**config.mk**
```make
export PLATFORM = asap7
export DESIGN_NAME = fetch_unit
export DESIGN_NICKNAME = d
export VERILOG_FILES = /design/src/rtl/fetch_unit.sv
export SDC_FILE = /design/constraint.sdc
export NUM_CORES = 1
export LEC_CHECK = 0
export BUFFER_PORTS_ARGS = -buffer_cell BUFx4_ASAP7_75t_R
export CORE_UTILIZATION = 48
export CORNER = BC
export CTS_CLUSTER_SIZE = 14
export DETAILED_ROUTE_END_ITERATION = 10
export PLACE_DENSITY = 0.78
export SLEW_MARGIN = 20
export SYNTH_ARGS = -nofsm -noshare
export SYNTH_HDL_FRONTEND = slang
export SYNTH_SLANG_ARGS = --single-unit
```
**constraint.sdc**
```tcl
# times in ps, capacitances in fF
create_clock -name clk -period 200 [get_ports clk]
set_input_delay 30 -clock clk [delete_from_list [all_inputs] [get_ports clk]]
set_output_delay 30 -clock clk [all_outputs]
set_load 2 [all_outputs]
```
**src/rtl/fetch_unit.sv**
```systemverilog
// Instruction fetch stage: requests one word at a time from instruction memory,
// holds it in the instruction register for decode, and follows branch redirects.
`timescale 1ns/1ps

module fetch_unit #(
    parameter logic [15:0] RESET_VECTOR = 16'h0000
) (
    input  logic        clk,
    input  logic        rst_n,
    output logic [15:0] imem_addr,
    output logic        imem_req,
    input  logic        imem_gnt,
    input  logic        imem_rvalid,
    input  logic [15:0] imem_rdata,
    input  logic        br_valid,
    input  logic [15:0] br_target,
    output logic        ir_valid,
    input  logic        ir_ready,
    output logic [15:0] ir_data,
    output logic [15:0] ir_pc,
    output logic [15:0] fetch_count
);

    // Handshakes: memory accepts when imem_req && imem_gnt; decode accepts when
    // ir_valid && ir_ready. Both sides see the transfer on the same posedge.
    typedef enum logic [1:0] {
        BOOT  = 2'd0,
        FETCH = 2'd1,
        WAIT  = 2'd2,
        HOLD  = 2'd3
    } state_t;

    state_t      state;
    logic [15:0] pc;
    logic        drop;

    assign imem_addr = pc;
    assign imem_req  = (state == FETCH);
    assign ir_valid  = (state == HOLD);

    always_ff @(posedge clk) begin
        if (!rst_n) begin
            state       <= BOOT;
            pc          <= RESET_VECTOR;
            drop        <= 1'b0;
            ir_data     <= 16'h0000;
            ir_pc       <= 16'h0000;
            fetch_count <= 16'h0000;
        end else begin
            case (state)
                BOOT: begin
                    state <= FETCH;
                end

                FETCH: begin
                    if (br_valid) begin
                        pc <= br_target;
                    end
                    // A grant in the same cycle as a redirect fetched the old pc.
                    if (imem_gnt) begin
                        drop  <= br_valid;
                        state <= WAIT;
                    end
                end

                WAIT: begin
                    if (br_valid) begin
                        pc <= br_target;
                        if (imem_rvalid) begin
                            drop  <= 1'b0;
                            state <= FETCH;
                        end else begin
                            drop <= 1'b1;
                        end
                    end else if (imem_rvalid) begin
                        drop <= 1'b0;
                        if (drop) begin
                            state <= FETCH;
                        end else begin
                            ir_data <= imem_rdata;
                            ir_pc   <= pc;
                            pc      <= pc + 16'd1;
                            state   <= HOLD;
                        end
                    end
                end

                HOLD: begin
                    if (br_valid) begin
                        pc    <= br_target;
                        state <= FETCH;
                    end
                    // A transfer completing alongside a redirect still counts.
                    if (ir_ready) begin
                        fetch_count <= fetch_count + 16'd1;
                        state       <= FETCH;
                    end
                end

                default: begin
                    state <= BOOT;
                end
            endcase
        end
    end

endmodule

```
**asap7_excerpts/config.mk**
```make
# From asap7/config.mk (excerpt)
# The design's config.mk overrides what is set with ?=.
export DONT_USE_CELLS          = *x1p*_ASAP7* *xp*_ASAP7*
export DONT_USE_CELLS          += SDF* ICG*
export MIN_ROUTING_LAYER       ?= M2
export MIN_CLK_ROUTING_LAYER   ?= M4
export MAX_ROUTING_LAYER       ?= M7
```
**asap7_excerpts/tech.lef**
```lef
# From asap7/lef/asap7_tech_1x_201209.lef (excerpt)
LAYER M1
  TYPE ROUTING ;
  DIRECTION VERTICAL ;
  PITCH 0.036 ;
  WIDTH 0.018 ;
END M1
LAYER M2
  TYPE ROUTING ;
  DIRECTION HORIZONTAL ;
  WIDTH 0.018 ;
  PITCH 0.045 0.036 ;
END M2
LAYER M3
  TYPE ROUTING ;
  DIRECTION VERTICAL ;
  PITCH 0.036 ;
  WIDTH 0.018 ;
END M3
LAYER M4
  TYPE ROUTING ;
  DIRECTION HORIZONTAL ;
  PITCH 0.048 ;
  WIDTH 0.024 ;
END M4
LAYER M5
  TYPE ROUTING ;
  DIRECTION VERTICAL ;
  PITCH 0.048 ;
  WIDTH 0.024 ;
END M5
LAYER M6
  TYPE ROUTING ;
  DIRECTION HORIZONTAL ;
  PITCH 0.064 ;
  WIDTH 0.032 ;
END M6
LAYER M7
  TYPE ROUTING ;
  DIRECTION VERTICAL ;
  PITCH 0.064 ;
  WIDTH 0.032 ;
  TYPE ROUTING ;
  DIRECTION VERTICAL ;
END M7
# From asap7/lef/asap7sc7p5t_28_R_1x_220121a.lef (excerpt)
SITE asap7sc7p5t
  CLASS CORE ;
  SIZE 0.054 BY 0.270 ;
END asap7sc7p5t
```
**asap7_excerpts/setRC.tcl**
```tcl
# From asap7/setRC.tcl (excerpt)
# kohm/um and fF/um, for estimates until the routed wires are extracted.
set_layer_rc -layer M2 -resistance 4.62311E-02 -capacitance 1.84542E-01
set_layer_rc -layer M3 -resistance 3.63251E-02 -capacitance 1.53955E-01
set_layer_rc -layer M4 -resistance 2.03083E-02 -capacitance 1.89434E-01
set_layer_rc -layer M5 -resistance 1.93005E-02 -capacitance 1.71593E-01
set_layer_rc -layer M6 -resistance 1.18619E-02 -capacitance 1.76146E-01
set_layer_rc -layer M7 -resistance 1.25311E-02 -capacitance 1.47030E-01
set_wire_rc -signal -resistance 3.23151E-02 -capacitance 1.73323E-01
set_wire_rc -clock -resistance 5.13971E-02 -capacitance 1.44549E-01
```
**asap7_excerpts/cells.lib**
```liberty
/* An excerpt, not the whole library; the values are those that the flow read. It holds, for a
   selection of cell families, the type with the most total area after synthesis of run 1. It also
   covers part of the worst setup path after layout of run 1. Some of that path's arcs have their
   delay table, with only the index points near the path's slews and loads. Units and nominal
   conditions, the same in each file, are given once. Other cells, attributes and tables are
   omitted. */
/* asap7/lib/NLDM/asap7sc7p5t_AO_RVT_FF_nldm_211120.lib.gz */
library (asap7sc7p5t_AO_RVT_FF_nldm_211120) {
  delay_model : table_lookup;
  capacitive_load_unit (1,ff);
  leakage_power_unit : "1pW";
  time_unit : "1ps";
  voltage_unit : "1V";
  nom_temperature : 0;
  nom_voltage : 0.77;
  operating_conditions (PVT_0P77V_0C) {
    process : 1;
    temperature : 0;
    voltage : 0.77;
  }
  cell (AO21x1_ASAP7_75t_R) {
    area : 0.08748;
    leakage_power () {
      value : 82.0151;
    }
    pin (Y) {
      direction : output;
      function : "(A1 * A2) + (B)";
      max_capacitance : 46.08;
    }
    pin (A1) {
      direction : input;
      capacitance : 0.620008;
    }
    pin (A2) {
      direction : input;
      capacitance : 0.634173;
    }
    pin (B) {
      direction : input;
      capacitance : 0.634463;
    }
  }
}
/* asap7/lib/NLDM/asap7sc7p5t_INVBUF_RVT_FF_nldm_220122.lib.gz */
library (asap7sc7p5t_INVBUF_RVT_FF_nldm_211120) {
  lu_table_template (delay_template_7x7_x1) {
    variable_1 : input_net_transition;
    variable_2 : total_output_net_capacitance;
  }
  cell (BUFx2_ASAP7_75t_R) {
    area : 0.0729;
    leakage_power () {
      value : 86.9786;
    }
    pin (Y) {
      direction : output;
      function : "A";
      max_capacitance : 92.16;
    }
    pin (A) {
      direction : input;
      capacitance : 0.577042;
    }
  }
  cell (BUFx6f_ASAP7_75t_R) {
    area : 0.1458;
    pin (Y) {
      direction : output;
      function : "A";
      max_capacitance : 184.32;
      timing () {
        related_pin : "A";
        timing_sense : positive_unate;
        timing_type : combinational;
        cell_fall (delay_template_7x7_x1) {
          index_1 ("20, 40, 80");
          index_2 ("2.88, 5.76");
          values ( \
            "16.4406, 18.0847", \
            "20.8547, 22.59", \
            "27.0463, 28.9333" \
          );
        }
      }
    }
    pin (A) {
      direction : input;
      capacitance : 1.33316;
    }
  }
  cell (INVx1_ASAP7_75t_R) {
    area : 0.04374;
    leakage_power () {
      value : 32.6162;
    }
    pin (Y) {
      direction : output;
      function : "!A";
      max_capacitance : 46.08;
    }
    pin (A) {
      direction : input;
      capacitance : 0.683716;
    }
  }
}
/* asap7/lib/NLDM/asap7sc7p5t_OA_RVT_FF_nldm_211120.lib.gz */
library (asap7sc7p5t_OA_RVT_FF_nldm_211120) {
  cell (OA211x2_ASAP7_75t_R) {
    area : 0.11664;
    leakage_power () {
      value : 109.87;
    }
    pin (Y) {
      direction : output;
      function : "(A1 * B * C) + (A2 * B * C)";
      max_capacitance : 92.16;
    }
    pin (A1) {
      direction : input;
      capacitance : 0.541166;
    }
    pin (A2) {
      direction : input;
      capacitance : 0.570419;
    }
    pin (B) {
      direction : input;
      capacitance : 0.437017;
    }
    pin (C) {
      direction : input;
      capacitance : 0.447261;
    }
  }
}
/* asap7/lib/NLDM/asap7sc7p5t_SIMPLE_RVT_FF_nldm_211120.lib.gz */
library (asap7sc7p5t_SIMPLE_RVT_FF_nldm_250407) {
  lu_table_template (delay_template_7x7) {
    variable_1 : input_net_transition;
    variable_2 : total_output_net_capacitance;
  }
  cell (AND2x2_ASAP7_75t_R) {
    area : 0.08748;
    pin (Y) {
      direction : output;
      function : "(A * B)";
      max_capacitance : 92.16;
      timing () {
        related_pin : "B";
        timing_sense : positive_unate;
        timing_type : combinational;
        cell_rise (delay_template_7x7) {
          index_1 ("10, 20");
          index_2 ("1.44, 2.88");
          values ( \
            "16.0074, 18.5079", \
            "18.674, 21.1732" \
          );
        }
      }
    }
    pin (A) {
      direction : input;
      capacitance : 0.565527;
    }
    pin (B) {
      direction : input;
      capacitance : 0.577011;
    }
  }
  cell (OR4x1_ASAP7_75t_R) {
    area : 0.10206;
    pin (Y) {
      direction : output;
      function : "(A) + (B) + (C) + (D)";
      max_capacitance : 46.08;
      timing () {
        related_pin : "C";
        timing_sense : positive_unate;
        timing_type : combinational;
        cell_fall (delay_template_7x7) {
          index_1 ("5, 10");
          index_2 ("1.44, 2.88");
          values ( \
            "27.8934, 32.5978", \
            "28.7735, 33.4832" \
          );
        }
      }
    }
    pin (A) {
      direction : input;
      capacitance : 0.65693;
    }
    pin (B) {
      direction : input;
      capacitance : 0.613645;
    }
    pin (C) {
      direction : input;
      capacitance : 0.612334;
    }
    pin (D) {
      direction : input;
      capacitance : 0.630443;
    }
  }
  cell (OR5x1_ASAP7_75t_R) {
    area : 0.11664;
    pin (Y) {
      direction : output;
      function : "(A) + (B) + (C) + (D) + (E)";
      max_capacitance : 46.08;
      timing () {
        related_pin : "D";
        timing_sense : positive_unate;
        timing_type : combinational;
        cell_fall (delay_template_7x7) {
          index_1 ("5, 10");
          index_2 ("1.44, 2.88, 5.76, 11.52");
          values ( \
            "34.1902, 39.3472, 47.8413, 62.5728", \
            "35.1254, 40.2692, 48.7728, 63.4906" \
          );
        }
      }
    }
    pin (A) {
      direction : input;
      capacitance : 0.56734;
    }
    pin (B) {
      direction : input;
      capacitance : 0.522478;
    }
    pin (C) {
      direction : input;
      capacitance : 0.520474;
    }
    pin (D) {
      direction : input;
      capacitance : 0.52088;
    }
    pin (E) {
      direction : input;
      capacitance : 0.561649;
    }
  }
  cell (XNOR2x1_ASAP7_75t_R) {
    area : 0.17496;
    pin (Y) {
      direction : output;
      function : "(A * B) + (!A * !B)";
      max_capacitance : 46.08;
      timing () {
        related_pin : "B";
        timing_sense : non_unate;
        timing_type : combinational;
        cell_rise (delay_template_7x7) {
          index_1 ("10, 20, 40");
          index_2 ("0.72, 1.44, 2.88");
          values ( \
            "8.69749, 10.626, 14.3929", \
            "10.4827, 12.7339, 16.782", \
            "13.1471, 15.8437, 20.5617" \
          );
        }
      }
    }
    pin (A) {
      direction : input;
      capacitance : 1.68122;
    }
    pin (B) {
      direction : input;
      capacitance : 1.69924;
    }
  }
}
/* asap7/lib/NLDM/asap7sc7p5t_SEQ_RVT_FF_nldm_220123.lib */
library (asap7sc7p5t_SEQ_RVT_FF_nldm_220123) {
  lu_table_template (delay_template_7x7) {
    variable_1 : input_net_transition;
    variable_2 : total_output_net_capacitance;
  }
  cell (DFFHQNx1_ASAP7_75t_R) {
    area : 0.2916;
    leakage_power () {
      value : 150.698;
    }
    pin (QN) {
      direction : output;
      function : "IQN";
      max_capacitance : 46.08;
      timing () {
        related_pin : "CLK";
        timing_sense : non_unate;
        timing_type : rising_edge;
        cell_fall (delay_template_7x7) {
          index_1 ("10, 20, 40");
          index_2 ("0.72, 1.44, 2.88, 5.76");
          values ( \
            "33.746, 37.3171, 43.095, 51.954", \
            "36.461, 40.0331, 45.8049, 54.6668", \
            "40.3932, 43.9543, 49.7248, 58.5865" \
          );
        }
      }
    }
    pin (CLK) {
      direction : input;
      capacitance : 0.52201;
    }
    pin (D) {
      direction : input;
      capacitance : 0.62135;
    }
    ff (IQN,IQNN) {
      clocked_on : "CLK";
      next_state : "!D";
    }
  }
}
```
---- The excerpt's cells in the synthesized netlist of run 1 ----
instances and area
  cell              count  area (um2)
  DFFHQNx1          67     19.537
  OA211x2           43     5.016
  AO21x1            51     4.461
  INVx1             69     3.018
  BUFx2             25     1.822
  AND2x2            12     1.050
  OR4x1             8      0.816
  OR5x1             5      0.583
  XNOR2x1           1      0.175
  other types (19)  101    10.410
  total             382    46.889

---- Worst setup path after layout of run 1, arc by arc ----
With extracted wires. A load is pins plus wire; the timer also models wire resistance, so a delay can differ from the table's value at that load.
start of the path
  path type ............................... reg2reg
  clock arrival at the launching flip-flop .. 45.6 ps
arc by arc
  cell      timing arc  edges         wire delay to the input (ps)  slew at the input (ps)  fanout  load (fF)  arc delay (ps)  output arrival (ps)
  DFFHQNx1  CLK to QN   rise to fall  0.0                           22.6                    2       1.65       41.3            86.9
  OR3x1     C to Y      fall to fall  0.1                           18.7                    1       0.63       21.8            108.9
  OR5x1     D to Y      fall to fall  0.0                           8.0                     6       5.03       45.9            154.8
  BUFx6f    A to Y      fall to fall  0.7                           35.2                    6       5.01       20.9            176.4
  OR4x1     C to Y      fall to fall  0.1                           8.9                     2       2.40       31.6            208.1
  XNOR2x1   B to Y      fall to rise  0.2                           19.4                    1       0.62       10.0            218.4
  AND2x2    B to Y      rise to rise  0.0                           12.7                    1       0.66       15.4            233.8
end of the path
  data arrival time ....................... 233.9 ps
  data required time ...................... 239.7 ps
  setup slack ............................. 5.8 ps

==> results of run 1 <==
-- final cells by class --
class	instances	area, µm²	share of cell area (%)
repair buffers	128	13.2	21.4
well taps	72	2.10	3.39
clock buffers	16	1.57	2.54
inverters	70	3.08	4.97
multi-input cells	219	22.4	36.1
flip-flops and latches	67	19.5	31.6
-- power by group --
part	switching, W	internal (W)
logic	0.0000947	0.000111
clock network	0.000175	0.000169
registers	0.0000133	0.000528
-- how the worst max path moves through the flow --
stage	from	end	slack, ps	cells after the start
finish	fetch_count[3]	fetch_count[9]	6	6
CTS	fetch_count[3]	fetch_count[9]	4	6
global placement	fetch_count[3]	fetch_count[9]	5	6
floorplan	fetch_count[1]	fetch_count[12]	-3	6
global route	fetch_count[3]	fetch_count[8]	-0.4	6
detailed placement	fetch_count[3]	fetch_count[9]	2	6
-- flip-flops by register name, indices dropped and copies added (netlist names) --
| name | flops |
|---|---|
| ir_pc | 16 |
| state | 2 |
| ir_data | 16 |
| drop | 1 |
| fetch_count | 16 |
| imem_addr | 16 |
-- layout by cell type, fill, tap and decap left out, types with 2 or more instances in the layout --
master and n:
BUFx4 103, INVx1 69, DFFHQNx1 67, AO21x1 51, OA211x2 43, OR3x1 19
BUFx3 16, AND3x1 15, NAND2x1 13, AND2x2 12, BUFx2 12, OAI21x1 10
OA21x2 9, BUFx6f 9, OR4x1 8, OR2x2 7, OR5x1 5, XNOR2x2 5
NOR2x1 4, NOR3x1 3, AND4x1 3, AO32x1 2, AOI221x1 2, AOI21x1 2
AO221x1 2, BUFx12 2, BUFx4f 2
-- metrics by stage --
step	cell area (µm²)	TNS (ps)	utilization (%)	std cells	hold slack [ps]
2_1_floorplan	46.9	-2.74	-	382	37.4
3_3_place_gp	60.1	0	62.9	554	47.1
3_5_place_dp	60.1	0	62.9	554	47.6
4_1_cts	61.7	0	64.6	570	4.66
5_1_grt	61.9	-0.438	64.8	572	1.98
6_report	61.9	0	64.8	572	5.20
-- critical path, cell delays in order, from the launching register on --
cell and delay (ps):
DFFHQNx1 41, OR3x1 22, OR5x1 46, BUFx6f 21
OR4x1 32, XNOR2x1 10, AND2x2 15
-- cell families after synthesis --
logic type	Yosys count	share of synthesized area, %
AO/OA/AOI/OAI	122	27.4
XOR/XNOR	6	2.08
buffers and inverters	96	10.6
flip-flops	67	41.7
AND/OR/NAND/NOR	91	18.2
-- what timing repair did --
action | CTS | global route
endpoints found under the setup margin | 0 | 2
resized for setup | 0 | 0
setup buffers | 0 | 2
endpoints found under the hold margin | 0 | 0
-- metal layers --
layer / vias to the layer above / wire [µm] / track usage (%)
M1: 1533 / - / -
M2: 1993 / 374 / 19.6
M3: 220 / 460 / 16.6
M4: 65 / 118 / 3.59
M5: 0 / 52 / 3.83
M6: 0 / 0 / 0
M7: - / 0 / 0
==> impl_metrics.env, run 1 <==
export IMPL_min_delay_worst_endpoint="imem_addr[2]"
export IMPL_reg_to_reg_slack_setup_ps=6
export IMPL_post_cts_hold_buffer_count=0
export IMPL_clk_pin_slew_ps=23
export IMPL_cts_max_level=3
export IMPL_min_delay_path_depth=3
export IMPL_drcViolationCount=0
export IMPL_max_cap_viol_count=0
export IMPL_final_layout_size_suffix_gt1_share_pct=44.4
export IMPL_timing_max_transition_violations_final=0
export IMPL_clock_root_buffer="BUFx2"
export IMPL_endpoint_kind="flip-flop"
export IMPL_critical_path_startpoint_type="flip-flop"
export IMPL_report_final_setup_viol=0
export IMPL_power_density_nw_per_um2=17600
export IMPL_ys_seq_area_share_pct=41.7
export IMPL_wirelength_mm=1.01
export IMPL_result_of_the_run="finished clean"
export IMPL_gpl_congestion=0.577
export IMPL_insertedDiodeCount=0
export IMPL_worst_clock_skew_ps=3.52
export IMPL_required_arrival_time_at_the_worst_endpoint_ps=240
export IMPL_via_count_of_the_first_global_routing_pass=3664
export IMPL_max_slew_margin_pct=85.3
export IMPL_reg2reg_from="fetch_count[3]"
export IMPL_path_class="reg2reg"
export IMPL_clock_tree_from_tritoncts="built"
export IMPL_layout_setup_ws_ps=5.81
export IMPL_detailroute_via_count=3811
export IMPL_netlist_instances=382
export IMPL_layout_worst_path_cycle_share_pct=97.1
export IMPL_dominant_cell_by_count_in_the_synthesized_netlist="INVx1"
export IMPL_tritoncts_num_buffers=9
export IMPL_yosys_area_top_type_share_pct=41.7
export IMPL_yosys_warnings=1
export IMPL_synth_area_top_cells="DFFHQNx1 42%, OA211x2 11%, AO21x1 9.5%"
export IMPL_syn2layout_area_growth_pct=32.0
export IMPL_fillers=489
export IMPL_synth_area_leader_cell="DFFHQNx1"
export IMPL_synth_lib_cells_used_distinct=28
export IMPL_rows=36
export IMPL_die_width_um=11.9
export IMPL_ctsLongestPathBuffers=2
export IMPL_grt_ovfl_total=0
export IMPL_r2r_worst_path_cells=6
export IMPL_dp_slack_ps=2.02
export IMPL_drtAntennaViolNets=0
export IMPL_postSynth_topFlopCell="DFFHQNx1"
export IMPL_numPortBuffers=103
export IMPL_pin_count_of_the_biggest_net_entering_global_routing=43
export IMPL_design_core_area_um2=95.5
export IMPL_synth_area_per_cell_um2=0.123
export IMPL_worst_endpoint_arrival_ps=234
export IMPL_drt_initial_drc_count=97
export IMPL_grt_total_usage_pct=8.84
export IMPL_async_flop_share_pct=0
export IMPL_design_final_nets=533
export IMPL_r2r_end="fetch_count[9]"
export IMPL_synth_nets=420
export IMPL_synth_seq_cells=67
export IMPL_start_util_pct=49.1
export IMPL_wire_length_of_the_first_global_routing_pass_mm=1.61
export IMPL_floorplan_io_pins=104
export IMPL_cts_num_sinks=67
export IMPL_total_power_w=0.00109
export IMPL_drt_first_pass_iters=3
export IMPL_routed_wire_length_per_instance_um=1.76
export IMPL_avgViaCountPerCell=6.66
export IMPL_vdd_drop_max_mv=5.73
export IMPL_min_delay_start="br_target[2]"
export IMPL_min_delay_path_class="in2reg"
export IMPL_worstMarginPinSlew_ps=46.9
export IMPL_detailedPlacementHpwl_um=750
export IMPL_die_height_um=11.9
export IMPL_synth_cell_area_um2=46.9
export IMPL_achievable_frequency_ghz=5.15
export IMPL_path_max_fanout=6
export IMPL_layout_min_cycle_time_ps=194
export IMPL_clock_latency_ps=47
export IMPL_power_static_leakage_nw=43.8
export IMPL_post_synth_most_frequent_cells="69 x INVx1, 67 x DFFHQNx1, 51 x AO21x1, 43 x OA211x2, 25 x BUFx2"
export IMPL_hold_viol_final=0
export IMPL_die_ar_um2=141
(Power assumes the default switching activity.)
==> inputs of run 2 (changes only) <==
REMOVE_ABC_BUFFERS = 1   (was default)
==> run 2 against run 1 <==
Against the previous run: wire length grew 2.1%; worst hold slack gained 0.62 ps; setup slack lost 4.7 ps; clock skew grew 1.1 ps.
==> impl_metrics.env, run 2 (synthesis gave the netlist of run 1 again) <==
export IMPL_result_of_the_run="finished clean"
export IMPL_vdd_drop_max_mv=6.90
export IMPL_endpoint_kind="flip-flop"
export IMPL_die_ar_um2=141
export IMPL_achievable_frequency_ghz=5.03
export IMPL_wire_length_of_the_first_global_routing_pass_mm=1.66
export IMPL_most_common_cell_after_layout_fill_and_taps_aside="BUFx4"
export IMPL_worst_endpoint_arrival_ps=237
export IMPL_numPortBuffers=103
export IMPL_cp_slowest_stage_delay_ps=49
export IMPL_worst_path_max_delay_cell="DFFHQNx1"
export IMPL_path_cells="BUFx6f > NAND2x1 > OA21x2 > BUFx6f > AND5x1 > OR3x1"
export IMPL_setup_tns_ps=0
export IMPL_routed_wire_length_per_instance_um=1.78
export IMPL_grt_setup_unrepaired="true"
export IMPL_clk_pin_slew_ps=28
export IMPL_pin_count_of_the_biggest_net_entering_global_routing=45
export IMPL_gpl_congestion=0.548
export IMPL_number_of_standard_cells_in_the_final_layout_excluding_fillers=578
export IMPL_layout_min_cycle_time_ps=199
export IMPL_timing_max_transition_violations_final=0
export IMPL_drt_initial_drc_count=88
export IMPL_critical_path_startpoint_type="flip-flop"
export IMPL_max_cap_viol_count=0
export IMPL_critical_path_buf_inv_count=2
export IMPL_path_max_fanout=39
export IMPL_die_width_um=11.9
export IMPL_tritoncts_num_buffers=9
export IMPL_via_count_of_the_first_global_routing_pass=3773
export IMPL_report_final_setup_viol=0
export IMPL_cts_max_level=3
export IMPL_finalInstanceArea_um2=62.7
export IMPL_clock_latency_ps=47
export IMPL_avgViaCountPerCell=6.58
export IMPL_insertedDiodeCount=0
export IMPL_total_placed_cells_including_tap_cells=559
export IMPL_path_class="reg2reg"
export IMPL_placed_inst_area_um2=60.3
export IMPL_path_delay_family="simple AND/OR/NAND/NOR gates"
export IMPL_required_arrival_time_at_the_worst_endpoint_ps=238
export IMPL_design_core_area_um2=95.5
export IMPL_grt_total_usage_pct=9.08
export IMPL_min_delay_path_class="in2reg"
export IMPL_floorplan_io_pins=104
export IMPL_post_cts_hold_buffer_count=0
export IMPL_layout_worst_path_cycle_share_pct=99.5
export IMPL_drt_first_pass_iters=4
export IMPL_die_height_um=11.9
export IMPL_clock_tree_from_tritoncts="built"
export IMPL_grt_ovfl_total=0
export IMPL_start_util_pct=49.1
export IMPL_detailedPlacementHpwl_um=766
export IMPL_max_slew_margin_pct=75.1
export IMPL_cts_num_sinks=67
export IMPL_power_static_leakage_nw=44.5
export IMPL_ctsLongestPathBuffers=2
export IMPL_detailroute_via_count=3802
export IMPL_final_layout_size_suffix_gt1_share_pct=45.5
export IMPL_total_power_w=0.00117
export IMPL_critPathMostFrequentCell="BUFx6f"
export IMPL_syn2layout_area_growth_pct=33.6
export IMPL_wirelength_mm=1.03
export IMPL_worstMarginPinSlew_ps=79.7
export IMPL_hold_viol_final=0
export IMPL_worst_clock_skew_ps=4.59
export IMPL_power_density_nw_per_um2=18700
export IMPL_rows=36
export IMPL_clock_root_buffer="BUFx2"
export IMPL_most_frequent_cells_in_the_layout="103 x BUFx4, 69 x INVx1, 66 x DFFHQNx1"
export IMPL_drcViolationCount=0
export IMPL_design_final_nets=539
export IMPL_drtAntennaViolNets=0
## run 2: final cells by class
class / count / area (µm²)
Clock buffer: 13 / 1.72
Timing Repair Buffer: 134 / 13.5
Tap cell: 72 / 2.10
Sequential cell: 67 / 19.6
Multi-Input combinational cell: 219 / 22.4
Clock inverter: 3 / 0.277
Fill cell: 538 / 32.9
Inverter: 70 / 3.08
## run 2: final timing paths
| check | to | start | cells after the start | slack [ps] |
|---|---|---|---|---|
| max | imem_addr[9] | state[0] | 6 | 1 |
| min | imem_addr[2] | br_target[2] | 3 | 6 |
| max reg2reg | imem_addr[9] | state[0] | 6 | 1 |
| min reg2reg | fetch_count[10] | fetch_count[10] | 2 | 50 |
## run 2: report_power, final
| part | switching, W | internal (W) |
|---|---|---|
| combinational | 0.0000955 | 0.000112 |
| clock | 0.000200 | 0.000222 |
| sequential | 0.0000134 | 0.000528 |
| total | 0.000309 | 0.000862 |
## run 2: repair_timing
item	in CTS	in global routing
endpoints found under the setup margin	0	30
setup buffers	0	3
gates resized for setup	0	2
## run 2: stage by stage
stage,hold slack (ps),utilization (%),setup WS (ps)
finish,5.82,65.6,1.06
global route,2.79,65.6,-2.98
CTS,4.56,65.2,4.18
detailed placement,48.5,63.2,1.17
global placement,46.8,63.2,4.84
floorplan,29.5,-,-124
## run 2: worst reg2reg max path, stage delays in order (launching register included)
cell and delay [ps]:
DFFHQNx1 49, BUFx6f 19, NAND2x1 12, OA21x2 24, BUFx6f 22, AND5x1 53, OR3x1 12
## run 2: metal layers
layer / global-route usage (%) / wire length [µm]
M7: 0 / 0
M6: 0 / 0
M5: 3.41 / 51
M4: 3.93 / 127
M3: 17.9 / 476
M2: 19.3 / 370
